**src/rtl/drp_pkg.sv**
```systemverilog
// Shared DRP widths and FSM state encodings for the PLL DRP responder.
package drp_pkg;
  localparam int DRP_AW = 5;
  localparam int DRP_DW = 16;

  typedef enum logic {IDLE, BUSY} acc_state_t;
  typedef enum logic [1:0] {HOLD, COUNT, LOCK} lock_state_t;
endpackage

```
**src/rtl/pll_lock_timer.sv**
```systemverilog
// Models PLL LOCKED: rises LOCK_CYC cycles after RST_PLL is seen low, drops as soon as RST_PLL is seen high.
module pll_lock_timer
  import drp_pkg::*;
#(
  parameter int LOCK_CYC = 64
) (
  input  logic CLK,
  input  logic RSTXO,
  input  logic RST_PLL,
  output logic LOCKED
);

  localparam logic [15:0] LAST_CNT = 16'(LOCK_CYC - 1);

  lock_state_t r_state;
  logic [15:0] r_cnt;
  logic        r_locked;

  always_ff @(posedge CLK or negedge RSTXO) begin
    if (!RSTXO) begin
      r_state  <= HOLD;
      r_cnt    <= '0;
      r_locked <= 1'b0;
    end else if (RST_PLL) begin
      r_state  <= HOLD;
      r_cnt    <= '0;
      r_locked <= 1'b0;
    end else begin
      case (r_state)
        HOLD: r_state <= COUNT;
        COUNT: begin
          if (r_cnt == LAST_CNT) begin
            r_state  <= LOCK;
            r_locked <= 1'b1;
          end else if (r_cnt != 16'hFFFF) begin
            r_cnt <= r_cnt + 16'd1;
          end
        end
        LOCK: r_locked <= 1'b1;
        default: begin
          r_state  <= HOLD;
          r_locked <= 1'b0;
        end
      endcase
    end
  end

  assign LOCKED = r_locked;

endmodule

```
**src/rtl/drp_pll_responder.sv**
```systemverilog
// DRP responder standing in for a PLL: 32x16 register file, fixed-latency DRDY, modelled LOCKED.
// Define DRP_PLL_RESPONDER_ERR_EN to build the sticky protocol-error (ERR) logic.
module drp_pll_responder
  import drp_pkg::*;
#(
  parameter int ACK_LAT  = 4,
  parameter int LOCK_CYC = 64
) (
  input  logic              CLK,
  input  logic              RSTXO,
  input  logic              DEN,
  input  logic              DWE,
  input  logic [DRP_AW-1:0] DADDR,
  input  logic [DRP_DW-1:0] DI,
  output logic [DRP_DW-1:0] DO,
  output logic              DRDY,
  input  logic              RST_PLL,
  output logic              LOCKED,
  output logic              ERR
);

  localparam logic [3:0] LAT_LOAD = 4'(ACK_LAT - 1);

  acc_state_t        r_state;
  logic [3:0]        r_lat;
  logic              r_we;
  logic [DRP_AW-1:0] r_addr;
  logic [DRP_DW-1:0] r_mem [2**DRP_AW];
  logic [DRP_DW-1:0] r_do;
  logic              r_drdy;
  logic              w_accept;
  logic              w_locked;

  // The DRDY cycle is still part of the access, so a strobe there is refused too.
  assign w_accept = DEN && (r_state == IDLE) && !r_drdy;

  always_ff @(posedge CLK or negedge RSTXO) begin
    if (!RSTXO) begin
      for (int i = 0; i < 2**DRP_AW; i++) r_mem[i] <= '0;
    end else if (w_accept && DWE) begin
      r_mem[DADDR] <= DI;
    end
  end

  always_ff @(posedge CLK or negedge RSTXO) begin
    if (!RSTXO) begin
      r_state <= IDLE;
      r_lat   <= '0;
      r_we    <= 1'b0;
      r_addr  <= '0;
      r_do    <= '0;
      r_drdy  <= 1'b0;
    end else begin
      r_drdy <= 1'b0;
      r_do   <= '0;
      case (r_state)
        IDLE: begin
          if (w_accept) begin
            r_we   <= DWE;
            r_addr <= DADDR;
            if (ACK_LAT == 1) begin
              r_drdy <= 1'b1;
              if (!DWE) r_do <= r_mem[DADDR];
            end else begin
              r_lat   <= LAT_LOAD;
              r_state <= BUSY;
            end
          end
        end
        BUSY: begin
          r_lat <= r_lat - 4'd1;
          if (r_lat == 4'd1) begin
            r_drdy  <= 1'b1;
            r_state <= IDLE;
            if (!r_we) r_do <= r_mem[r_addr];
          end
        end
        default: r_state <= IDLE;
      endcase
    end
  end

  pll_lock_timer #(.LOCK_CYC(LOCK_CYC)) u_lock (
    .CLK    (CLK),
    .RSTXO  (RSTXO),
    .RST_PLL(RST_PLL),
    .LOCKED (w_locked)
  );

`ifdef DRP_PLL_RESPONDER_ERR_EN
  logic r_err;

  // Sticky: refused strobes and writes into a running (locked, unreset) PLL.
  always_ff @(posedge CLK or negedge RSTXO) begin
    if (!RSTXO) begin
      r_err <= 1'b0;
    end else if ((DEN && !w_accept) || (w_accept && DWE && !RST_PLL && w_locked)) begin
      r_err <= 1'b1;
    end
  end

  assign ERR = r_err;
`else
  assign ERR = 1'b0;
`endif

  assign DO     = r_do;
  assign DRDY   = r_drdy;
  assign LOCKED = w_locked;

endmodule

```
**config.mk**
```make
export PLATFORM = ihp-sg13g2
export DESIGN_NAME = drp_pll_responder
export DESIGN_NICKNAME = d
export VERILOG_FILES = /design/src/rtl/drp_pkg.sv /design/src/rtl/pll_lock_timer.sv /design/src/rtl/drp_pll_responder.sv
export SDC_FILE = /design/constraint.sdc
export NUM_CORES = 1
export LEC_CHECK = 0
export BUFFER_PORTS_ARGS = -buffer_cell sg13g2_buf_1
export CORE_MARGIN = 35
export CORE_UTILIZATION = 35
export DETAILED_ROUTE_END_ITERATION = 10
export RECOVER_POWER = 50
export SYNTH_ARGS = -nofsm -noshare
export SYNTH_HDL_FRONTEND = slang
export SYNTH_HIERARCHICAL = 1
export SYNTH_SLANG_ARGS = --single-unit
```
**constraint.sdc**
```tcl
create_clock -name CLK -period 1.8 [get_ports CLK]
set_clock_uncertainty 0.15 [all_clocks]
set_input_delay 0.27 -clock CLK [delete_from_list [all_inputs] [get_ports CLK]]
set_output_delay 0.27 -clock CLK [all_outputs]
set_load 0.02 [all_outputs]
```
==> flow_metrics.py, run 1 <==
metrics = {
    "outcome": {
        "status": "finished, violations left",
        "violations": "fanout limit",
    },
    "placed_design": {
        "dpl_worst_slack_ps": -18.8,
        "dpl_cell_area_sq_mm": 0.0504,
        "dp_hpwl_um": 69700,
        "port_buffers": 43,
        "gp_congestion": 0.460,
    },
    "critical_path": {
        "regToRegSetupSlack_ps": 140,
        "start_kind": "input pin",
        "r2r_start": "r_addr[2]",
        "path_cells": "dlygate4sd3_1 -> buf_1 -> inv_1 -> nand4_1 -> buf_1 -> nor2_2 -> buf_8 -> nand2_2 -> buf_1 -> mux2_1",
        "cp_data_arrival_time_ps": 1810,
        "crit_buf_inv": 6,
        "cp.required_ps": 1870,
        "rr_worst_depth": 7,
        "worstPathMaxFanout": 4,
        "cpPeakStageDelay_ps": 360,
        "crit_path_end": "r_mem[497]",
        "crit_slowest_cell": "dlygate4sd3_1",
        "startpoint": "DADDR[2]",
        "reg2reg_to": "DO[6]",
        "cp_top_family": "buffers and inverters",
        "crit_type": "input pin to flip-flop",
        "critical_path.most_common_cell": "buf_1",
        "cp.depth": 10,
        "cp-end-kind": "flip-flop",
    },
    "clocking": {
        "clkSlewWorstSetupHoldPaths_ps": 20,
        "cts_made_buffers": 87,
        "h-tree-depth": 4,
        "clk_latency_ps": 350,
        "clock-sinks": 559,
        "cts_tree": "done",
        "cts_max_path_buffers": 3,
        "cts-root-buf": "buf_16",
    },
    "timing": {
        "setup_viol": 0,
        "drv_fanout": 1,
        "min_period_ps": 1740,
        "period_share": 0.965,
        "max_freq_mhz": 576,
        "hold_violations": 0,
        "slew_violations": 0,
        "max-slew-margin-rel": 0.837,
        "tightest_slew_ps": 408,
        "timing.final.ws_setup_ps": 63.2,
    },
    "route": {
        "drt-initial-drc-count": 642,
        "drc": 0,
        "dr.pass1.iters": 5,
        "dr_total_vias": 15300,
        "routed-wl-metal3_um": 42500,
        "drtAntennaViolNets": 0,
        "wire_per_inst_um": 44.5,
        "wirelength_um": 93400,
        "wl_metal2_um": 49700,
        "route.metal4.wl_um": 1170,
        "vias_per_cell": 7.27,
    },
    "flow_run": {
        "drv_cap": 0,
    },
    "global_routing": {
        "grt_max_degree": 17,
        "grt_pass1_wl_um": 138000,
        "grt.overflow.total": 0,
        "grt_use_total": 0.0612,
        "grt_pass1_vias": 17000,
        "antenna_found_initial": 1,
    },
    "synth": {
        "synthesis.nets": 1749,
        "synth_seq_cells": 559,
        "syn-cell-area_sq_mm": 0.0486,
        "synth.distinct_cells": 36,
        "synthCells": 1723,
        "syn_avg_cell_area_sq_um": 28.2,
        "synth.yosys.seq_area_share": 0.563,
        "yosysWarnings": 4,
    },
    "die": {
        "die_w_um": 443,
        "io_pins": 45,
        "start_util": 0.356,
        "rows": 97,
        "fp.dieArea_sq_mm": 0.196,
        "core_region_area_sq_mm": 0.137,
        "die_y_um": 443,
        "nWellTaps": 0,
    },
    "final_layout": {
        "drive_above_1_share": 0.134,
        "synthToLayoutAreaGrowth_pct": 12.1,
        "final_area_sq_mm": 0.0545,
        "nets": 2115,
    },
    "power_and_ir_drop": {
        "cellPowerDensity_mw_per_mm2": 698,
        "p_leak_nw": 5580,
        "ir_drop_v": 0.0155,
    },
    "worst_hold_path": {
        "min_path_type": "input pin to flip-flop",
    },
}
## synthesized netlist by cell type, drive strengths merged
master	count	area share
nand2	44	0.0078
and2	12	0.0022
a21oi	38	0.0071
or2	4	0.00075
inv	9	0.0011
or3	1	0.00026
nor4	5	0.0016
and3	6	0.0016
nor2	49	0.0089
xnor2	2	0.00060
a21o	6	0.0016
buf	203	0.074
nand3	10	0.0019
mux2	529	0.20
a22oi	27	0.0060
and4	3	0.00090
mux4	135	0.11
o21ai	12	0.0022
dfrbpq	559	0.56
nor2b	21	0.0040
a221oi	6	0.0018
nor3	4	0.00075
nand4	14	0.0031
nand3b	5	0.0013
nand2b	17	0.0032
or4	1	0.00030
tielo	1	0.00015
## layer usage
layer,share of wire,global-route usage
Metal3,0.46,0.102
Metal5,0.000043,0
Metal4,0.012,0.000273
Metal2,0.53,0.147
## cell type report
cell class                 count  area (sq um)
fill                        7756         82100
sequential                   559         27400
tie                            1          7.26
timing repair buffer         480          5050
clock inverter                 1          5.44
multi-input combinational    951         17600
antenna                        2          10.9
clock buffer                  97          4400
inverter                       9          52.6
## flip-flops by register name, summed over array words and instances, names as in the netlist
signal and count:
DO 16, DRDY 1, r_addr 5, r_lat 4
r_mem 512, r_state 1, r_we 1, u_lock/LOCKED 1
u_lock/r_cnt 16, u_lock/r_state 2
## tightest hold or removal path, cell delays in order
cell    delay, ps
buf_1         110
nor2_1         50
mux2_1        110
## worst min-delay path by stage
stage,startpoint,end,cells after the start
after floorplan,u_lock/r_state[0],u_lock/r_state[0],1
after global placement,u_lock/r_state[0],u_lock/r_state[0],1
after detailed placement,u_lock/r_state[0],u_lock/r_state[0],1
after CTS,DADDR[0],r_addr[0],2
after global routing,DI[4],r_mem[356],3
final,RST_PLL,u_lock/r_cnt[5],3
## where the power goes
part	total, mW	switching, mW	internal [mW]
Combinational	7.48	2.80	4.67
Clock	11.6	3.80	7.82
Sequential	18.9	0.481	18.4
## placed cells by master, fill, tap and decap left out, drive strengths merged
cell           n
o21ai         12
a21o           6
a22oi         27
nand2         44
antennanp      2
nor4           5
or2            4
xnor2          2
nand3         10
nor2b         21
nor3           4
dfrbpq       559
dlygate4sd3    9
and2          12
and4           3
or4            1
a221oi         6
nand4         14
nor2          49
mux2         529
or3            1
and3           6
nand3b         5
inv           10
buf          568
nand2b        17
tielo          1
mux4         135
a21oi         38
## kinds of logic (layout without fill, tap and decap cells)
group           count (synthesis)  in the layout  share of synthesized area
mux                           664            664                      0.303
buf+inv                       212            587                     0.0753
compound gates                 89             89                     0.0187
simple gates                  196            196                     0.0385
other cells                     1              3                   0.000149
flops                         559            559                      0.563
xor+xnor                        2              2                   0.000597
## stage by stage
step	total power, mW	setup TNS [ps]	hold slack [ps]	utilization	cells
3_5_place_dp	26.6	-115	141	0.369	1980
5_1_grt	39.0	-25.2	0.790	0.399	2099
4_1_cts	38.2	0	28.2	0.402	2079
6_report	38.0	0	95.6	0.399	2100
2_1_floorplan	24.3	0	117	-	1723
3_3_place_gp	26.5	-107	135	0.369	1979
## repair_timing
item	CTS	global route
setup buffers	0	11
resized for setup	1	4
pin swaps	0	6
hold endpoints to repair	1	19
endpoints found under the setup margin	2	53
hold buffers	1	8
(Power assumes the default switching activity.)
==> run 2, diff against run 1 <==
--- a/config.mk
+++ b/config.mk
@@ -9,6 +9,7 @@
 export CORE_MARGIN = 35
 export CORE_UTILIZATION = 35
 export DETAILED_ROUTE_END_ITERATION = 10
+export MAX_ROUTING_LAYER = Metal4
 export RECOVER_POWER = 50
 export SYNTH_ARGS = -nofsm -noshare
 export SYNTH_HDL_FRONTEND = slang
==> run 2 against run 1 <==
The run still ends with fanout limit unresolved. Sequential cell count stayed put. Non-clock buffer count is 16 lower. Hold slack worse by 15 ps. Via count is 0.35% lower. Final cell count is 0.86% lower. Worst setup slack better by 64 ps. Count of clock-buffer cells in the layout stayed put. Critical path type is now flip-flop to flip-flop.
==> flow_metrics.py, run 2 (synthesis gave the netlist of run 1 again) <==
metrics = {
    "outcome": {
        "status": "finished, violations left",
        "violations": "fanout limit",
    },
    "placed_design": {
        "port_buffers": 43,
        "dp_hpwl_um": 69700,
        "dp.cells": 1980,
        "dpl_worst_slack_ps": -18.8,
        "gp_congestion": 0.563,
    },
    "critical_path": {
        "cp.required_ps": 1830,
        "crit_slowest_cell": "buf_1",
        "start_kind": "flip-flop",
        "crit_type": "flip-flop to flip-flop",
        "worstPathMaxFanout": 7,
        "cpPeakStageDelay_ps": 340,
        "cp_top_family": "buffers and inverters",
        "critical_path.most_common_cell": "buf_1",
        "cp-end-kind": "flip-flop",
        "path_cells": "inv_2 -> buf_1 -> buf_1 -> nand2_1 -> nand3_1 -> o21ai_1 -> a221oi_1",
        "crit_buf_inv": 3,
        "cp_data_arrival_time_ps": 1700,
    },
    "route": {
        "dr_total_vias": 15200,
        "route.metal4.wl_um": 1070,
        "wire_per_inst_um": 44.8,
        "routed.top_layer": "Metal4",
        "dr.pass1.iters": 5,
        "wirelength_um": 93300,
        "drtAntennaViolNets": 0,
        "vias_per_cell": 7.31,
        "routed-wl-metal3_um": 42500,
        "drt-initial-drc-count": 692,
        "wl_metal2_um": 49700,
        "drc": 0,
    },
    "die": {
        "core_region_area_sq_mm": 0.137,
        "io_pins": 45,
        "fp.dieArea_sq_mm": 0.196,
        "nWellTaps": 0,
        "die_w_um": 443,
        "die_y_um": 443,
        "rows": 97,
        "start_util": 0.356,
    },
    "final_layout": {
        "n_fill_cell": 7769,
        "nets": 2099,
        "final_core_util": 0.397,
        "layout.cells.most_common": "dfrbpq_1",
        "synthToLayoutAreaGrowth_pct": 11.6,
        "drive_above_1_share": 0.133,
        "top_register": "r_mem",
        "largest_register_ffs": 512,
        "layout_common_cells": "557 x dfrbpq_1, 529 x mux2_1, 327 x buf_1",
        "final_cells": 2082,
        "num_antenna_cells": 0,
    },
    "clocking": {
        "cts_max_path_buffers": 3,
        "cts_tree": "done",
        "cts_made_buffers": 87,
        "h-tree-depth": 4,
        "clock-sinks": 559,
        "clk_latency_ps": 330,
        "cts-root-buf": "buf_16",
        "clkSlewWorstSetupHoldPaths_ps": 20,
    },
    "timing": {
        "max_freq_mhz": 598,
        "timing.final.ws_setup_ps": 127,
        "min_period_ps": 1670,
        "setup_viol": 0,
        "drv_fanout": 1,
        "slew_violations": 0,
        "finalSetupTns_ps": 0,
        "period_share": 0.929,
        "max-slew-margin-rel": 0.831,
        "tightest_slew_ps": 424,
        "hold_violations": 0,
        "rsz0062_at_grt": "no",
    },
    "global_routing": {
        "antenna_found_initial": 0,
        "grt_pass1_vias": 17100,
        "grt_use_total": 0.0844,
        "grt_max_degree": 17,
        "grt_pass1_wl_um": 139000,
        "grt.overflow.total": 0,
    },
    "power_and_ir_drop": {
        "ir_drop_v": 0.0154,
        "cellPowerDensity_mw_per_mm2": 701,
        "p_leak_nw": 5590,
    },
    "flow_run": {
        "drv_cap": 0,
    },
    "worst_hold_path": {
        "min_path_type": "input pin to flip-flop",
    },
}
[run 2: cell count changes in the layout (fill, tap and decap cells not counted), moves of 2 or more]
cell           delta
a21oi_1           +2
a21oi_2           -2
antennanp         -2
buf_1             -5
buf_2             -2
buf_8             -3
dlygate4sd3_1     -7
[run 2: metrics by stage]
stage	power, mW	cell area [sq um]	hold WS, ps
6_report	38.0	54200	80.3
5_1_grt	38.9	54200	27.4
4_1_cts	38.2	54900	28.2
3_5_place_dp	26.6	50400	141
3_3_place_gp	26.5	50400	135
2_1_floorplan	24.3	48600	117
[run 2: worst paths after layout]
check / end / cells past startpoint / slack [ps] / start
worst max register to register: DO[1] / 7 / 130 / r_addr[2]
min in group asynchronous: r_mem[35] / 2 / 440 / RSTXO
max in group asynchronous: r_mem[209] / 4 / 370 / RSTXO
worst min-delay path: r_state / 4 / 80 / DEN
worst max-delay path: DO[1] / 7 / 130 / r_addr[2]
worst min register to register: u_lock/r_state[0] / 1 / 150 / u_lock/r_state[0]
[run 2: area by class of cell]
class                   instances  area (sq um)  share of cell area
repair buffers                464          4830              0.0890
clock inverters                 1          5.44            0.000100
tie cells                       1          7.26            0.000134
clock buffers                  97          4400              0.0811
multi-input cells             951         17500               0.324
flip-flops and latches        559         27400               0.505
inverters                       9          52.6            0.000970
[run 2: routing by layer]
| layer | up-vias | global-route usage |
|---|---|---|
| Metal1 | 7602 | - |
| Metal2 | 7463 | 0.147 |
| Metal3 | 156 | 0.101 |
| Metal4 | 0 | 0.000652 |
| Metal5 | - | - |
[run 2: tightest hold or removal path, cell delays in order]
cell	delay (ps)
buf_1	50
nor2b_2	90
nor2_1	70
nor2_1	40
[run 2: repair_timing]
item                                   in CTS  in global routing
pin swaps                                   0                  2
setup endpoints to repair                   2                  5
hold buffers                                1                  1
setup buffers                               0                  2
gates resized for setup                     1                  2
endpoints found under the hold margin       1                  1
[run 2: power breakdown]
group	switching (mW)	internal (mW)
Sequential	0.486	18.4
Combinational	2.79	4.67
Clock	3.80	7.82
